File: src/rtl/alu_seq_ctrl_if.sv
// alu_seq_ctrl_if: request/result handshake and ALU16 datapath port bundle
interface alu_seq_ctrl_if;
  logic        start, sub, busy, done, alu_bnegate, alu_cin, alu_carry;
  logic [2:0]  op, alu_op;
  logic [15:0] a, b, result, alu_a, alu_b, alu_result;
  modport master (output start, op, sub, a, b, alu_result, alu_carry,
                  input busy, done, result, alu_a, alu_b, alu_op, alu_bnegate, alu_cin);
  modport slave (input start, op, sub, a, b, alu_result, alu_carry,
                 output busy, done, result, alu_a, alu_b, alu_op, alu_bnegate, alu_cin);
endinterface

File: src/rtl/alu_seq_ctrl.sv
// alu_seq_ctrl: sequencer driving an external ALU16 for single-cycle ops and iterative shifts; ALU_SEQ_EARLY_EXIT_EN ends shifts once work saturates
module alu_seq_ctrl (
  input logic clk,
  input logic rst,
  alu_seq_ctrl_if.slave bus
);
  typedef enum logic [1:0] {IDLE, EXEC, SHIFT} state_t;
  state_t state, state_nxt;
  logic [2:0] op;
  logic sub, last, exec, shl, neg, ovf, unused;
  logic [15:0] a, b, work, shifted, work_nxt;
  logic [3:0] cnt;
  assign unused = bus.alu_carry;
  assign exec = state == EXEC;
  assign shl = state == SHIFT && op == 3'b111;
  assign neg = exec && (op == 3'b001 || (op == 3'b100 && sub));
  assign bus.busy = state != IDLE;
  assign bus.alu_a = exec ? a : shl ? work : '0;
  assign bus.alu_b = exec ? b : shl ? work : '0;
  assign bus.alu_op = (neg || shl || (exec && op == 3'b101)) ? 3'b100 : exec ? op : 3'b000;
  assign bus.alu_bnegate = neg;
  assign bus.alu_cin = neg;
  // next state, shift step and termination decision
  always_comb begin
    shifted = op == 3'b111 ? bus.alu_result : {work[15], work[15:1]};
    work_nxt = cnt == 4'd0 ? work : shifted;
    ovf = (a[15] ^ b[15]) & (a[15] ^ bus.alu_result[15]);
`ifdef ALU_SEQ_EARLY_EXIT_EN
    last = cnt <= 4'd1 || work_nxt == 16'h0000 || (op == 3'b110 && work_nxt == 16'hffff);
`else
    last = cnt <= 4'd1;
`endif
    state_nxt = state == IDLE ? (bus.start ? (bus.op[2:1] == 2'b11 ? SHIFT : EXEC) : IDLE) :
                state == EXEC ? IDLE : (last ? IDLE : SHIFT);
  end
  // state register
  always_ff @(posedge clk)
    state <= rst ? IDLE : state_nxt;
  // operand latch, shift iteration, result capture and done pulse
  always_ff @(posedge clk) begin
    if (rst) begin
      op <= '0;
      sub <= 1'b0;
      a <= '0;
      b <= '0;
      work <= '0;
      cnt <= '0;
      bus.result <= '0;
      bus.done <= 1'b0;
    end else begin
      bus.done <= exec || (state == SHIFT && last);
      if (state == IDLE && bus.start) begin
        op <= bus.op;
        sub <= bus.sub;
        a <= bus.a;
        b <= bus.b;
        work <= bus.a;
        cnt <= bus.b[3:0];
      end
      if (state == SHIFT) begin
        work <= work_nxt;
        cnt <= cnt - 4'd1;
      end
      if (exec)
        bus.result <= op == 3'b001 ? {15'b0, bus.alu_result[15] ^ ovf} : bus.alu_result;
      if (state == SHIFT && last)
        bus.result <= work_nxt;
    end
  end
endmodule

File: src/flat_wrapper.sv
// flat-port wrapper written by rule: the top's interface ports become plain ports
module alu_seq_ctrl_flat 
  (clk, rst, bus_start, bus_op, bus_sub, bus_a, bus_b, bus_alu_result, bus_alu_carry, bus_busy, bus_done, bus_result, bus_alu_a, bus_alu_b, bus_alu_op, bus_alu_bnegate, bus_alu_cin);
  alu_seq_ctrl_if bus_i ();
  input logic clk;
  input logic rst;
  input wire logic [$bits(bus_i.start)-1:0] bus_start;
  input wire logic [$bits(bus_i.op)-1:0] bus_op;
  input wire logic [$bits(bus_i.sub)-1:0] bus_sub;
  input wire logic [$bits(bus_i.a)-1:0] bus_a;
  input wire logic [$bits(bus_i.b)-1:0] bus_b;
  input wire logic [$bits(bus_i.alu_result)-1:0] bus_alu_result;
  input wire logic [$bits(bus_i.alu_carry)-1:0] bus_alu_carry;
  output wire logic [$bits(bus_i.busy)-1:0] bus_busy;
  output wire logic [$bits(bus_i.done)-1:0] bus_done;
  output wire logic [$bits(bus_i.result)-1:0] bus_result;
  output wire logic [$bits(bus_i.alu_a)-1:0] bus_alu_a;
  output wire logic [$bits(bus_i.alu_b)-1:0] bus_alu_b;
  output wire logic [$bits(bus_i.alu_op)-1:0] bus_alu_op;
  output wire logic [$bits(bus_i.alu_bnegate)-1:0] bus_alu_bnegate;
  output wire logic [$bits(bus_i.alu_cin)-1:0] bus_alu_cin;
  assign bus_i.start = bus_start;
  assign bus_i.op = bus_op;
  assign bus_i.sub = bus_sub;
  assign bus_i.a = bus_a;
  assign bus_i.b = bus_b;
  assign bus_i.alu_result = bus_alu_result;
  assign bus_i.alu_carry = bus_alu_carry;
  assign bus_busy = bus_i.busy;
  assign bus_done = bus_i.done;
  assign bus_result = bus_i.result;
  assign bus_alu_a = bus_i.alu_a;
  assign bus_alu_b = bus_i.alu_b;
  assign bus_alu_op = bus_i.alu_op;
  assign bus_alu_bnegate = bus_i.alu_bnegate;
  assign bus_alu_cin = bus_i.alu_cin;
  alu_seq_ctrl u_core (.clk(clk), .rst(rst), .bus(bus_i));
endmodule
File: config.mk
export PLATFORM = asap7
export DESIGN_NAME = alu_seq_ctrl_flat
export DESIGN_NICKNAME = d
export VERILOG_FILES = /design/src/rtl/alu_seq_ctrl_if.sv /design/src/rtl/alu_seq_ctrl.sv /design/src/flat_wrapper.sv
export SDC_FILE = /design/constraint.sdc
export NUM_CORES = 1
export LEC_CHECK = 0
export BUFFER_PORTS_ARGS = -buffer_cell BUFx2_ASAP7_75t_R
export CAP_MARGIN = 20
export CORE_MARGIN = 1
export CORE_UTILIZATION = 43
export CORNER = WC
export DETAILED_ROUTE_END_ITERATION = 8
export PLACE_DENSITY = 0.73
export REMOVE_ABC_BUFFERS = 1
export SYNTH_ARGS = -nofsm -noshare
export SYNTH_HDL_FRONTEND = slang
export SYNTH_SLANG_ARGS = --single-unit
File: constraint.sdc
# times in ps, capacitances in fF
create_clock -name clk -period 703 [get_ports clk]
set_clock_uncertainty 15 [all_clocks]
set_input_delay 0 -clock clk [delete_from_list [all_inputs] [get_ports clk]]
set_output_delay 0 -clock clk [all_outputs]
set_load 2 [all_outputs]
# Yosys cells after proc, flatten, opt, wreduce, memory -nomap -nowiden
# Cells that the tools add are included.
[totals] register_bits=75 out_inout_bits=55 in_bits=56
[classes] muxes=19 n_reduce_logical=15 n_eq_ne=7 n_lt_le_gt_ge=1 addsub=1 bitwise=4
[op_table] operator="16-bit two-way mux" n=10
[op_table] operator="2-bit two-way mux" n=5
[op_table] operator="3-bit equality test (second input constant)" n=3
[op_table] operator="4-bit two-way mux" n=2
[op_table] operator="1-bit logical AND" n=6
[op_table] operator="3-bit two-way mux" n=2
[op_table] operator="2-bit nonzero test" n=3
[op_table] operator="2-bit equality test (second input constant)" n=2
[op_table] operator="4-bit by 1-bit <= comparator with 1-bit output (second input constant)" n=1
[op_table] operator="4-bit zero test" n=1
[op_table] operator="1-bit logical OR" n=4
[op_table] operator="4-bit by 1-bit subtractor with 4-bit output (second input constant)" n=1
[op_table] operator="3-bit by 1-bit equality test with 1-bit output (second input constant)" n=1
[op_table] operator="1-bit bitwise XOR" n=3
[op_table] operator="2-bit by 1-bit equality test with 1-bit output (second input constant)" n=1
[op_table] operator="2-bit zero test" n=1
[op_table] operator="1-bit AND" n=1

# Depth between registers and ports, before layout
# Gate-level depths: netlist of the first run.
[logic_depth] ltp_word=7 depth_mapped=8 mapped_depth_nobuf=4

# Least setup slack after synthesis of the first run
# No wires, ideal clock.
[synth_timing] path_kind="register -> register" startpoint="reg u_core.state[1]" endpoint="reg u_core.cnt[0]" path_slack_ps=332.7 period_less_slack_ps=370.3 setup_ps=29.9 arrival_time_ps=325.5 path_buffers=3 stages_incl_launch_ff=8 cell_sequence="DFFHQNx1 > BUFx3 > INVx2 > AO21x1 > BUFx3 > BUFx4f > OA21x2 > AOI21x1"
[synth_via] elab_chain_len=3
[synth_lines] element="from (decl)" line_no="alu_seq_ctrl.sv:8" source="state_t state, state_nxt;"
[synth_lines] element="from (signal assigned)" line_no="alu_seq_ctrl.sv:38" source="state <= rst ? IDLE : state_nxt;"
[synth_lines] element="2-bit zero test" line_no="alu_seq_ctrl.sv:52" source="if (state == IDLE && bus.start) begin"
[synth_lines] element="1-bit logical AND" line_no="alu_seq_ctrl.sv:52"
[synth_lines] element="2-bit nonzero test (no line)"
[synth_lines] element="to (signal assigned)" line_no="alu_seq_ctrl.sv:58" source="cnt <= bus.b[3:0];"
[synth_lines] element="to (signal assigned)" line_no="alu_seq_ctrl.sv:62" source="cnt <= cnt - 4'd1;"
[synth_lines] element="to (decl)" line_no="alu_seq_ctrl.sv:12" source="logic [3:0] cnt;"
# Parallel ways exist; a longest one is shown, timed or not.
# A chain may end at the register's enable or synchronous reset.

# Worst setup path in the final report of the first run
[layout_timing] startpoint="reg u_core.state[0]" endpoint="out bus_alu_op[2]"
[layout_via] elab_chain_len=5
[layout_lines] element="2-bit by 1-bit equality test with 1-bit output / 2-bit equality test (equally long branches)" line_no="alu_seq_ctrl.sv:14, alu_seq_ctrl.sv:15"
[layout_lines] element="1-bit logical AND, on equally long branches" line_no="alu_seq_ctrl.sv:16, alu_seq_ctrl.sv:15"
[layout_lines] element="1-bit logical OR (2 in a row)" line_no="alu_seq_ctrl.sv:20" source="assign bus.alu_op = (neg || shl || (exec && op == 3'b101)) ? 3'b100 : exec ? op : 3'b000;"
[layout_lines] element="3-bit two-way mux (*)" line_no="alu_seq_ctrl.sv:20"
[layout_lines] element="to (decl)" line_no="flat_wrapper.sv:19" source="output wire logic [$bits(bus_i.alu_op)-1:0] bus_alu_op;"
# Mark *: on every way between the ends. The rest lies on a longest branch, timed or not.

==> run summary, run 1 <==
For this run the aggregate overflow at the end of global routing stands at 0. Setup slack on the worst reg-to-reg path comes out at around 160 ps. Setup repair after global routing left no endpoint under its margin. The sequential-to-total area share from yosys stat is around a third.

The vias per cell is slightly below 7. The final number of max-transition violations came out at 0. The full die area came out at a little over 200 um^2. Of all cell types, the one taking the most synthesized area is DFFHQNx1. The setup TNS is 0 ps. The synthesized netlist contains 33 unique library cells. The run finished with clean final reports. The min-delay analysis places its worst path in the category input pin to flip-flop. STA classifies the critical path endpoint as a primary output.

At the end of routability-driven placement, the weighted congestion stood at between 0.5 and 0.6. The total CTS buffers came out at 9. For this run, the slowest stage of the critical path takes between 100 and 150 ps.

The layout cell share with drive strength beyond 1 came out at between 50% and 60%. The clock sink total is 75. Across all layers, the routed design uses between 5000 and 6000 vias. The layout overhead on the synthesized area came out at 25.8%.

The critical path is of the flip-flop to primary output type. The number of nets at the end of the flow came out at around 740. The start point of the critical path is u_core.state[0]$_SDFF_PP0_. The cts-stage hold buffer count is around 130. Following the worst setup path forward leads to its endpoint at bus_alu_op[2].

Row generation in the floorplan step produced between 40 and 50 rows. The worst endpoint data arrival time is about 600 ps. Summing all multi-input logic gate instances after layout gives about 35 um^2. The areal power density over the cells is 3140 nW/um^2. The peak ir drop on the vdd network came out at 0.899 mV. The deepest level of the CTS H-tree is 3. The pin count of the biggest net entering global routing came out at 42. No sink is reached through more buffers than the 2 on the longest clock path. The required time of the critical path is between 600 and 700 ps.

The number of I/O port buffers came out at between 100 and 150. The die width is about 14 um. Cells fill about 55% of the core in the end. The count of boundary I/O pins came out at between 100 and 150. In the synthesized netlist, the number of instances is 478. The critical path goes through INVx2, NAND2x1, BUFx5, AOI211x1, OR2x2, BUFx2.

The number of antenna-violating nets in the routed design came out at 0. Across the run, the number of max-cap violations was 0. TritonCTS built the clock tree.

The DRC violations left came out at 0. The total routed wirelength is around 1600 um. The count of endpoints failing setup in the final report is 0. The starting density of the core is around 44%.

The pre-antenna-repair detailed-routing pass consisted of 4 iterations. For this run, asynchronously set or reset flops after synthesis account for 0%. Among all stages on the critical path, the largest delay is contributed by DFFHQNx1. The count of final hold-check violations came out at 0. The count of instances resized after the clock tree is built is 0. The first global-routing pass estimated around 2500 um of wire. 0 antenna diodes ended up in the layout. The worst-case hold slack is 2.47 ps. The worst setup path is launched from a flip-flop.

The post-detailed-placement half-perimeter wirelength is just over 1000 um. After clock tree synthesis, the clock-pin slew on the worst setup and hold paths is between 30 and 40 ps. The critical register-to-register path endpoint is u_core.work[3]$_SDFFE_PP0P_. The path depth of the worst reg2reg path came out at 6. The dominant synthesized flop cell is DFFHQNx1.

The maximum fanout along the worst path is 25. Clock latency on the worst-skew pair, taken at its later pin, is 94 ps. Timing would allow up to about 1600 MHz.

The initial detailed-routing violation count came out at 86. The final worst-path cycle share is 88.1%. Measured along the y axis, the die boundary spans roughly 14 um. The worst register-to-register path begins at u_core.op[2]$_SDFFE_PP0P_. The via count of the first global-routing pass came out at roughly 5200. The transition time at the pin with the least slew margin is between 200 and 300 ps. The most common cell in the synthesized netlist is DFFHQNx1. In this run the tightest slew margin relative to its limit is ~22%.

The floorplan core area is about 150 um^2. The final routed wire length divided by cell count is about 2.0 um. The fraction of post-synthesis cell area in the top cell type by area came out at around 34%. The aggregate global-route resource usage is a little under a tenth. The setup fix buffers added after clock tree synthesis is 0.

By area the synthesized netlist is led by DFFHQNx1 34%, OA21x2 7.5%, OAI22x1 7.2%. Counting the fill cells in the layout gives around 780. The static leakage is 1010 nW. In this run the mean area of a mapped cell was 0.136 um^2.

By count the netlist is led by 75 x DFFHQNx1, 48 x OA21x2, 39 x NAND2x1, 36 x AOI21x1, 32 x OAI22x1. Summing all flip-flop and latch instances after layout gives ~22 um^2. The flip-flop and latch count after synthesis came out at 75. The root buffer cell is BUFx4. The number of warnings printed during yosys synthesis is 1. The post-synth design cell area came out at about 65 um^2. The final critical delay including setup and external delays is between 600 and 700 ps.
worst min path at each step:
stage / from / to / slack, ps / depth (start not counted)
floorplan: rst / u_core.b[0]$_SDFFE_PP0P_ / -24 / 1
global placement: bus_op[1] / u_core.state[0]$_SDFF_PP0_ / 18 / 2
detailed placement: bus_op[1] / u_core.state[0]$_SDFF_PP0_ / 17 / 2
CTS: bus_alu_result[6] / u_core.bus.result[6]$_SDFFE_PP0P_ / -43 / 3
global route: bus_a[11] / u_core.a[11]$_SDFFE_PP0P_ / 1 / 6
finish: bus_alu_result[0] / u_core.bus.result[0]$_SDFFE_PP0P_ / 2 / 5
per-layer routing:
| metal | GRT usage [%] | wire [um] | up-vias |
|---|---|---|---|
| M1 | - | - | 2124 |
| M2 | 19.9 | 584 | 2873 |
| M3 | 18.7 | 772 | 357 |
| M4 | 2.83 | 143 | 74 |
| M5 | 3.95 | 74 | 0 |
| M6 | 0 | 0 | 0 |
| M7 | 0 | 0 | - |
kinds of logic (layout without fill, tap and decap cells):
group / after synthesis / count (layout) / synth area share (%)
adder cells (fa/ha/maj): 1 / 1 / 0.202
buffers and inverters: 90 / 302 / 12.2
AND/OR/NAND/NOR: 117 / 117 / 16.5
AO/OA/AOI/OAI: 195 / 195 / 37.5
flip-flops: 75 / 75 / 33.6
cell type report:
class / instances / share of cell area, %
clock buffer: 16 / 2.18
inverter: 25 / 1.39
multi-input combinational: 313 / 43.1
sequential: 75 / 26.7
tap: 90 / 3.21
timing repair buffer: 261 / 23.4
cells in the final DEF, fill, tap and decap left out, types with 2 or more instances in the layout:
cell / instances
AOI211x1: 17
AO221x1: 16
INVx2: 3
OA211x2: 22
BUFx3: 4
OA21x2: 48
OAI21x1: 4
OR2x2: 18
NOR3x1: 2
AO32x1: 16
NAND2x1: 39
BUFx10: 2
AND2x2: 19
AND5x1: 2
INVx1: 22
AOI21x1: 36
BUFx4: 9
OAI22x1: 32
AO21x1: 3
NOR2x1: 16
BUFx2: 259
AND3x1: 3
AND4x1: 3
DFFHQNx1: 75
OR3x1: 10
BUFx4f: 2
worst max-delay path: cells and delay by family, from the launching register on:
| family | cells | cell delay (ps) |
|---|---|---|
| AO/OA/AOI/OAI | 1 | 44 |
| buffers and inverters | 3 | 182 |
| flip-flops | 1 | 134 |
| AND/OR/NAND/NOR | 2 | 134 |
report_power, final:
part	switching [mW]	internal, mW	leakage (nW)
clock network	0.0342	0.0345	29.9
registers	0.00796	0.109	204
logic	0.0339	0.0362	772
state kept, by name (all words and copies together) (netlist names):
signal / flops
u_core.bus.result: 16
u_core.state: 2
u_core.a: 16
u_core.cnt: 4
u_core.bus.done: 1
u_core.sub: 1
u_core.op: 3
u_core.work: 16
u_core.b: 16
metrics by stage:
step / power, mW / cell area, um^2 / instances / setup slack [ps]
final: 0.256 / 81.8 / 780 / 83.6
after global routing: 0.264 / 81.8 / 780 / 61.8
after CTS: 0.255 / 80.8 / 767 / 92.9
after detailed placement: 0.179 / 69.6 / 622 / 194
after global placement: 0.178 / 69.6 / 622 / 206
after floorplan: 0.165 / 58.2 / 413 / 41.5
No activity file was read; power rests on OpenSTA's default activity.
==> inputs of run 2 (changes only) <==
--- a/config.mk
+++ b/config.mk
@@ -7,11 +7,13 @@
 export LEC_CHECK = 0
 export BUFFER_PORTS_ARGS = -buffer_cell BUFx2_ASAP7_75t_R
 export CAP_MARGIN = 20
+export CELL_PAD_IN_SITES_DETAIL_PLACEMENT = 0
+export CELL_PAD_IN_SITES_GLOBAL_PLACEMENT = 1
 export CORE_MARGIN = 1
 export CORE_UTILIZATION = 43
 export CORNER = WC
 export DETAILED_ROUTE_END_ITERATION = 8
-export PLACE_DENSITY = 0.73
+export PLACE_DENSITY = 0.87
 export REMOVE_ABC_BUFFERS = 1
 export SYNTH_ARGS = -nofsm -noshare
 export SYNTH_HDL_FRONTEND = slang
==> run summary, run 2 (same netlist as run 1, synthesis figures left out) <==
The routed length on M3 is approximately 730 um. The vias per cell came out at slightly above 7. The sum of overflow across all layers after global routing is 0. The pin count of the biggest net entering global routing is 50.

The DRC violations left came out at 0. In the final layout, the share of cells above drive strength 1 is around 57%. The worst setup path is launched from a flip-flop. Detailed routing placed a total of around 160 um of wire on M4.

The clock tree buffer depth is 2. The setup TNS is 0 ps. The area used by sequential logic in the layout came out at between 20 and 25 um^2. The post-detailed-placement half-perimeter wirelength came out at 982 um. At the end of routability-driven placement, the weighted congestion stood at ~0.54.

For this run, global-route usage on M2 was measured as 20.2%. The number of antenna-violating nets in the routed design is 0. The count of final hold-check violations came out at 0.

The deepest level of the CTS H-tree is 3. The die outline height came out at approximately 14 um. The setup fix buffers added after clock tree synthesis came out at 0. The top cell types in the final layout, fill and taps aside, are 258 x BUFx2, 75 x DFFHQNx1, 48 x OA21x2. TritonCTS built the clock tree. The utilization after layout came out at roughly 55%. The M3 usage came out at 18.1%. The initial utilization of the core area, before any placement, comes to 43.7%. The later-pin clock latency in the skew report came out at 94 ps. Buffers placed on the I/O ports in this run total 109. The number of violations of the max-capacitance limit came out at 0. The layout overhead on the synthesized area is 25.5%. The die width is between 10 and 15 um. Clock tree synthesis selected as its root buffer the cell BUFx4. The M4 capacity usage during global routing is between 3 and 4%. In this run, the number of DRC markers left after iteration 0 of detailed routing was approximately 100. For this run, the top clock speed supported by timing is about 1700 MHz. The final number of max-transition violations is 0.

The peak ir drop on the vdd network came out at around 0.98 mV. The count of instances resized after the clock tree is built came out at 0. In this run the power density over the cells is 3130 nW/um^2.

In this run, post-CTS hold repair placed 129 buffers. The static leakage is 1000 nW. The full die area came out at between 200 and 250 um^2. The normalized max-slew margin is between 15 and 20%. The run finished with clean final reports.

The final critical delay including setup and external delays came out at a little under 600 ps. The count of antenna diodes in the layout came out at 0. The most crowded layer after global routing is M2. The count of endpoints failing setup in the final report is 0. The leading cell type in the layout, fill and taps excluded is BUFx2. The number of detailed-route iterations in the first pass is 4. In the final layout, the multi-input gates occupy between 30 and 40 um^2. The via count of the first global-routing pass came to roughly 5300. The aggregate global-route resource usage came out at about 9.3%.

In the finished design, the share of the clock period the worst path needs comes to between 80% and 90%. The wire length on M2 is around 590 um. The first-pass GRT wire length came out at ~2500 um. The maximum fanout along the worst path is just under 50.

The worst endpoint data arrival time came out at about 560 ps. The final-layout fill cell count is about 740. The transition time at the pin with the least slew margin came out at between 200 and 300 ps. The net count of the finished layout is 739. The vias after detailed routing is between 5000 and 6000. The final routed wire length divided by cell count came out at about 2.0 um. The floorplan core area is about 150 um^2. The clock sink total is 75. Setup repair after global routing left no endpoint under its margin. The worst setup path is captured at a primary output.

The startpoint-to-endpoint class of the critical path is flip-flop to primary output. In this run the worst hold path is classified as input pin to flip-flop. The initialized floorplan defines 45 standard-cell rows. The clock-pin slew of the registers on the worst-case setup and hold paths came out at 35 ps. The total routed wirelength is 1550 um. The number of clock buffers added by TritonCTS is 9.

The required time of the critical path is 688 ps. The count of boundary I/O pins is 111.
-- run 2: critical path, cell delays in order, from the launching register on --
cell,delay [ps]
DFFHQNx1,135
INVx2,55
NAND2x1,42
BUFx5,103
AOI211x1,53
OR2x2,44
BUFx2,33
-- run 2: area by class of cell --
class | count | area share (%)
Clock buffer | 16 | 2.18
Sequential cell | 75 | 26.8
Tap cell | 90 | 3.22
Inverter | 25 | 1.39
Timing Repair Buffer | 259 | 23.2
Multi-Input combinational cell | 313 | 43.2
-- run 2: worst paths after layout --
path                            cells past startpoint  slack [ps]                                end                  startpoint
worst max-delay path                                6         126                      bus_alu_op[2]  u_core.state[0]$_SDFF_PP0_
worst min register to register                      2          94          u_core.a[12]$_SDFFE_PP0P_   u_core.a[12]$_SDFFE_PP0P_
worst max register to register                      5         169  u_core.bus.result[1]$_SDFFE_PP0P_  u_core.state[0]$_SDFF_PP0_
worst min-delay path                                6           3           u_core.a[3]$_SDFFE_PP0P_                    bus_a[3]
-- run 2: where the power goes --
| part | switching, mW | internal [mW] |
|---|---|---|
| clock network | 0.0335 | 0.0345 |
| logic | 0.0337 | 0.0359 |
| registers | 0.00793 | 0.109 |
| total | 0.0751 | 0.179 |
-- run 2: metrics by stage --
step / total power, mW / instance area (um^2) / instances / worst slack (ps) / hold slack [ps]
finish: 0.255 / 81.6 / 778 / 126 / 2.79
CTS: 0.255 / 80.7 / 766 / 125 / -38.4
global placement: 0.178 / 69.6 / 621 / 186 / 18.0
global route: 0.263 / 81.6 / 778 / 99.6 / 0.713
detailed placement: 0.179 / 69.6 / 621 / 176 / 18.8
floorplan: 0.165 / 58.2 / 413 / 41.5 / -23.7
-- run 2: layer usage --
| metal | vias to the layer above | part of all wire, % |
|---|---|---|
| M3 | 360 | 47 |
| M1 | 2120 | - |
| M2 | 2956 | 38 |
| M6 | 0 | 0 |
| M4 | 75 | 10 |
| M7 | - | 0 |
| M5 | 2 | 4.5 |
==> inputs of run 3 (changes only) <==
--- a/config.mk
+++ b/config.mk
@@ -5,6 +5,7 @@
 export SDC_FILE = /design/constraint.sdc
 export NUM_CORES = 1
 export LEC_CHECK = 0
+export ABC_AREA = 1
 export BUFFER_PORTS_ARGS = -buffer_cell BUFx2_ASAP7_75t_R
 export CAP_MARGIN = 20
 export CELL_PAD_IN_SITES_DETAIL_PLACEMENT = 0
@@ -13,7 +14,7 @@
 export CORE_UTILIZATION = 43
 export CORNER = WC
 export DETAILED_ROUTE_END_ITERATION = 8
-export PLACE_DENSITY = 0.87
+export PLACE_DENSITY = 0.88
 export REMOVE_ABC_BUFFERS = 1
 export SYNTH_ARGS = -nofsm -noshare
 export SYNTH_HDL_FRONTEND = slang
==> constraint.sdc (replaced) <==
# times in ps, capacitances in fF
create_clock -name clk -period 560 [get_ports clk]
set_clock_uncertainty 15 [all_clocks]
set_input_delay 0 -clock clk [delete_from_list [all_inputs] [get_ports clk]]
set_output_delay 0 -clock clk [all_outputs]
set_load 2 [all_outputs]
==> run summary, run 3 <==
The total CTS buffers came out at 9. The required time of the critical path came out at 545 ps. VDD sags by at most roughly 1.2 mV. The flip-flop and latch count after synthesis came out at 75.

The worst-case hold slack is about 2.5 ps. The final number of max-transition violations came out at 0. The run finished with clean final reports. After detailed routing, the average wire length per cell comes to about 2.0 um. In this design, the critical path's most frequently occurring cell is NAND2x2. Entering global routing, the biggest net connects 33 pins. The later-pin clock latency in the skew report is between 90 and 100 ps. The routability congestion estimate came out at between 0.5 and 0.6. The number of detailed-route iterations in the first pass is 4. The distinct cell type count after synthesis came out at 28. The combinational share of power came out at a little under a third. The signal on the critical path passes through INVx4, NAND2x2, INVx3, NAND2x2, AND3x1, BUFx2. TritonCTS built the clock tree.

The deepest level of the CTS H-tree came out at 3. The final critical delay including setup and external delays is 536 ps. The number of nets at the end of the flow came out at roughly 880. Internal power comes to roughly 210 uW. The part of the total power dissipated in sequential elements came out at about 45%.

The starting density of the core came out at between 40 and 50%. For this block, wires on M2 add up to between 600 and 700 um. The initial detailed-routing violation count came out at around 100. The floorplan core area is 158 um^2. The total routed wirelength is about 1800 um. The clock power share is 24.7%. After clock tree synthesis, the clock-pin slew on the worst setup and hold paths is about 37 ps. The sum of overflow across all layers after global routing is 0. The post-detailed-placement half-perimeter wirelength came out at roughly 1100 um. The via count of the first global-routing pass is approximately 6100.

The static leakage is 1140 nW. The count of antenna diodes in the layout is 0. The M4 layer wire length in the routed design came out at 183 um. The vias per cell is 6.84. The layout cell share with drive strength beyond 1 came out at 50.1%. The routed length on M3 is 919 um.

The top cell types in the final layout, fill and taps aside, are 302 x BUFx2, 85 x AOI21x1, 77 x INVx1. For this run, the top clock speed supported by timing is 1860 MHz. The switching share of total power came out at 32.0%.

The power spent charging and discharging nets is just over 100 uW. The number of antenna-violating nets in the routed design is 0. The gate count of the mapped netlist came out at slightly below 600. The number of warnings printed during yosys synthesis is 1. Detailed routing inserted a total of 6328 vias. In the post-synthesis netlist, the cell with the most instances is AOI21x1. Sorting the synthesized cells by how often they occur yields 85 x AOI21x1, 77 x INVx1, 75 x DFFHQNx1, 58 x BUFx2, 53 x OA21x2.

Dividing the synthesized area by the synthesized cell count gives 0.120 um^2. The clock tree buffer depth is 2. The clock sink total came out at 75. In this run the tightest slew margin relative to its limit is between 20% and 30%. The count of final hold-check violations was 0. The full die area came out at between 200 and 250 um^2. The min-delay analysis places its worst path in the category input pin to flip-flop.

The worst setup path is captured at a primary output. The cell sitting at the root of the clock tree is a BUFx4. The post-synth design cell area is 70.0 um^2.

Summed over all failing endpoints, the final setup total negative slack is 0 ps. The maximum fanout along the worst path is 32. The fraction of post-synthesis cell area in the top cell type by area is between 30% and 40%. The first-pass GRT wire length is around 2800 um. The transition time at the pin with the least slew margin is 253 ps. The aggregate global-route resource usage is roughly a tenth. Setup violations remaining at the end of the flow were counted as 0.

The number of I/O port buffers is 109. Sorting the synthesized cells by area gives the leading types as DFFHQNx1 31%, AOI21x1 14%, OAI21x1 8.5%. The number of rows created at floorplan is between 40 and 50.

Setup repair after global routing left no endpoint under its margin. The layout overhead on the synthesized area is 30.1%. The number of violations of the max-capacitance limit is 0. The final worst-path cycle share is between 90% and 100%. Summed over all instances, the cell type with the most area after synthesis is DFFHQNx1. The slowest stage of the critical path is the DFFHQNx2 cell.

The worst setup path is launched from a flip-flop. Sequential cells were found to cover a little under a third of the synthesized design area. The worst endpoint data arrival time came out at 521 ps. After detailed routing, the number of remaining DRC violations is 0. In this run the count of I/O pins placed on the die edge is about 110. The dominant synthesized flop cell is DFFHQNx1. The die outline height is ~15 um.

The die width is 14.8 um. Power spread over the standard cell area amounts to 3450 nW/um^2. For this run, asynchronously set or reset flops after synthesis account for 0%. The worst setup path is of the flip-flop to primary output kind. The critical path's largest stage delay came out at between 100 and 150 ps. The leading cell type in the layout, fill and taps excluded is BUFx2.
[run 3: kinds of logic after synthesis]
kind of cell             share of synthesized area (%)
adder cells (fa/ha/maj)                          0.187
buffers and inverters                             14.1
AO/OA/AOI/OAI                                     36.6
AND/OR/NAND/NOR                                   18.0
flip-flops                                        31.2
[run 3: power groups by stage]
stage	Combinational (mW)	Sequential [mW]	Clock [mW]
6_report	0.0965	0.141	0.0778
3_5_place_dp	0.0771	0.145	0
4_1_cts	0.0920	0.141	0.0784
5_1_grt	0.101	0.141	0.0822
2_1_floorplan	0.0548	0.145	0
3_3_place_gp	0.0761	0.145	0
[run 3: timing repair]
action	in CTS	in global routing
hold buffers	148	40
setup endpoints to repair	14	34
hold endpoints to repair	74	51
gates resized for setup	1	3
setup buffers	0	0
[run 3: path summary, 6_finish.rpt]
check,slack (ps),startpoint,endpoint,cells after the start
min,2,bus_alu_result[4],u_core.bus.result[4]$_SDFFE_PP0P_,6
max,24,u_core.op[1]$_SDFFE_PP0P_,bus_alu_op[0],6
min reg2reg,86,u_core.bus.result[8]$_SDFFE_PP0P_,u_core.bus.result[8]$_SDFFE_PP0P_,3
max reg2reg,69,u_core.op[1]$_SDFFE_PP0P_,u_core.bus.result[1]$_SDFFE_PP0P_,6
[run 3: worst max-delay path, delay by kind of cell, from the launching register on]
kind / cells / cell delay, ps
flops: 1 / 131
simple gates: 3 / 133
buf+inv: 3 / 158
[run 3: layout make-up]
cell class                      count  area (um^2)
Clock buffer                       15         1.49
Clock inverter                      1       0.0729
Fill cell                         846         66.5
Inverter                           85         3.97
Multi-Input combinational cell    350         38.3
Sequential cell                    75         21.9
Tap cell                           92         2.68
Timing Repair Buffer              307         22.7
[run 3: metrics by stage]
step	utilization, %	instance area [um^2]	total power [mW]	setup WS (ps)	std cells
after CTS	56.0	88.2	0.311	0.285	885
after global placement	48.1	75.8	0.221	105	721
final	57.8	91.2	0.315	23.5	925
after global routing	57.8	91.2	0.324	4.44	925
after detailed placement	48.1	75.8	0.223	99.7	721
after floorplan	-	64.1	0.200	44.0	510
[run 3: per-layer routing]
layer	up-vias	global-route usage, %	share of wire, %
M7	-	0	0
M2	3392	21.6	36
M5	0	3.57	4.0
M4	79	2.79	10
M6	0	0	0
M1	2416	-	-
M3	441	21.4	50
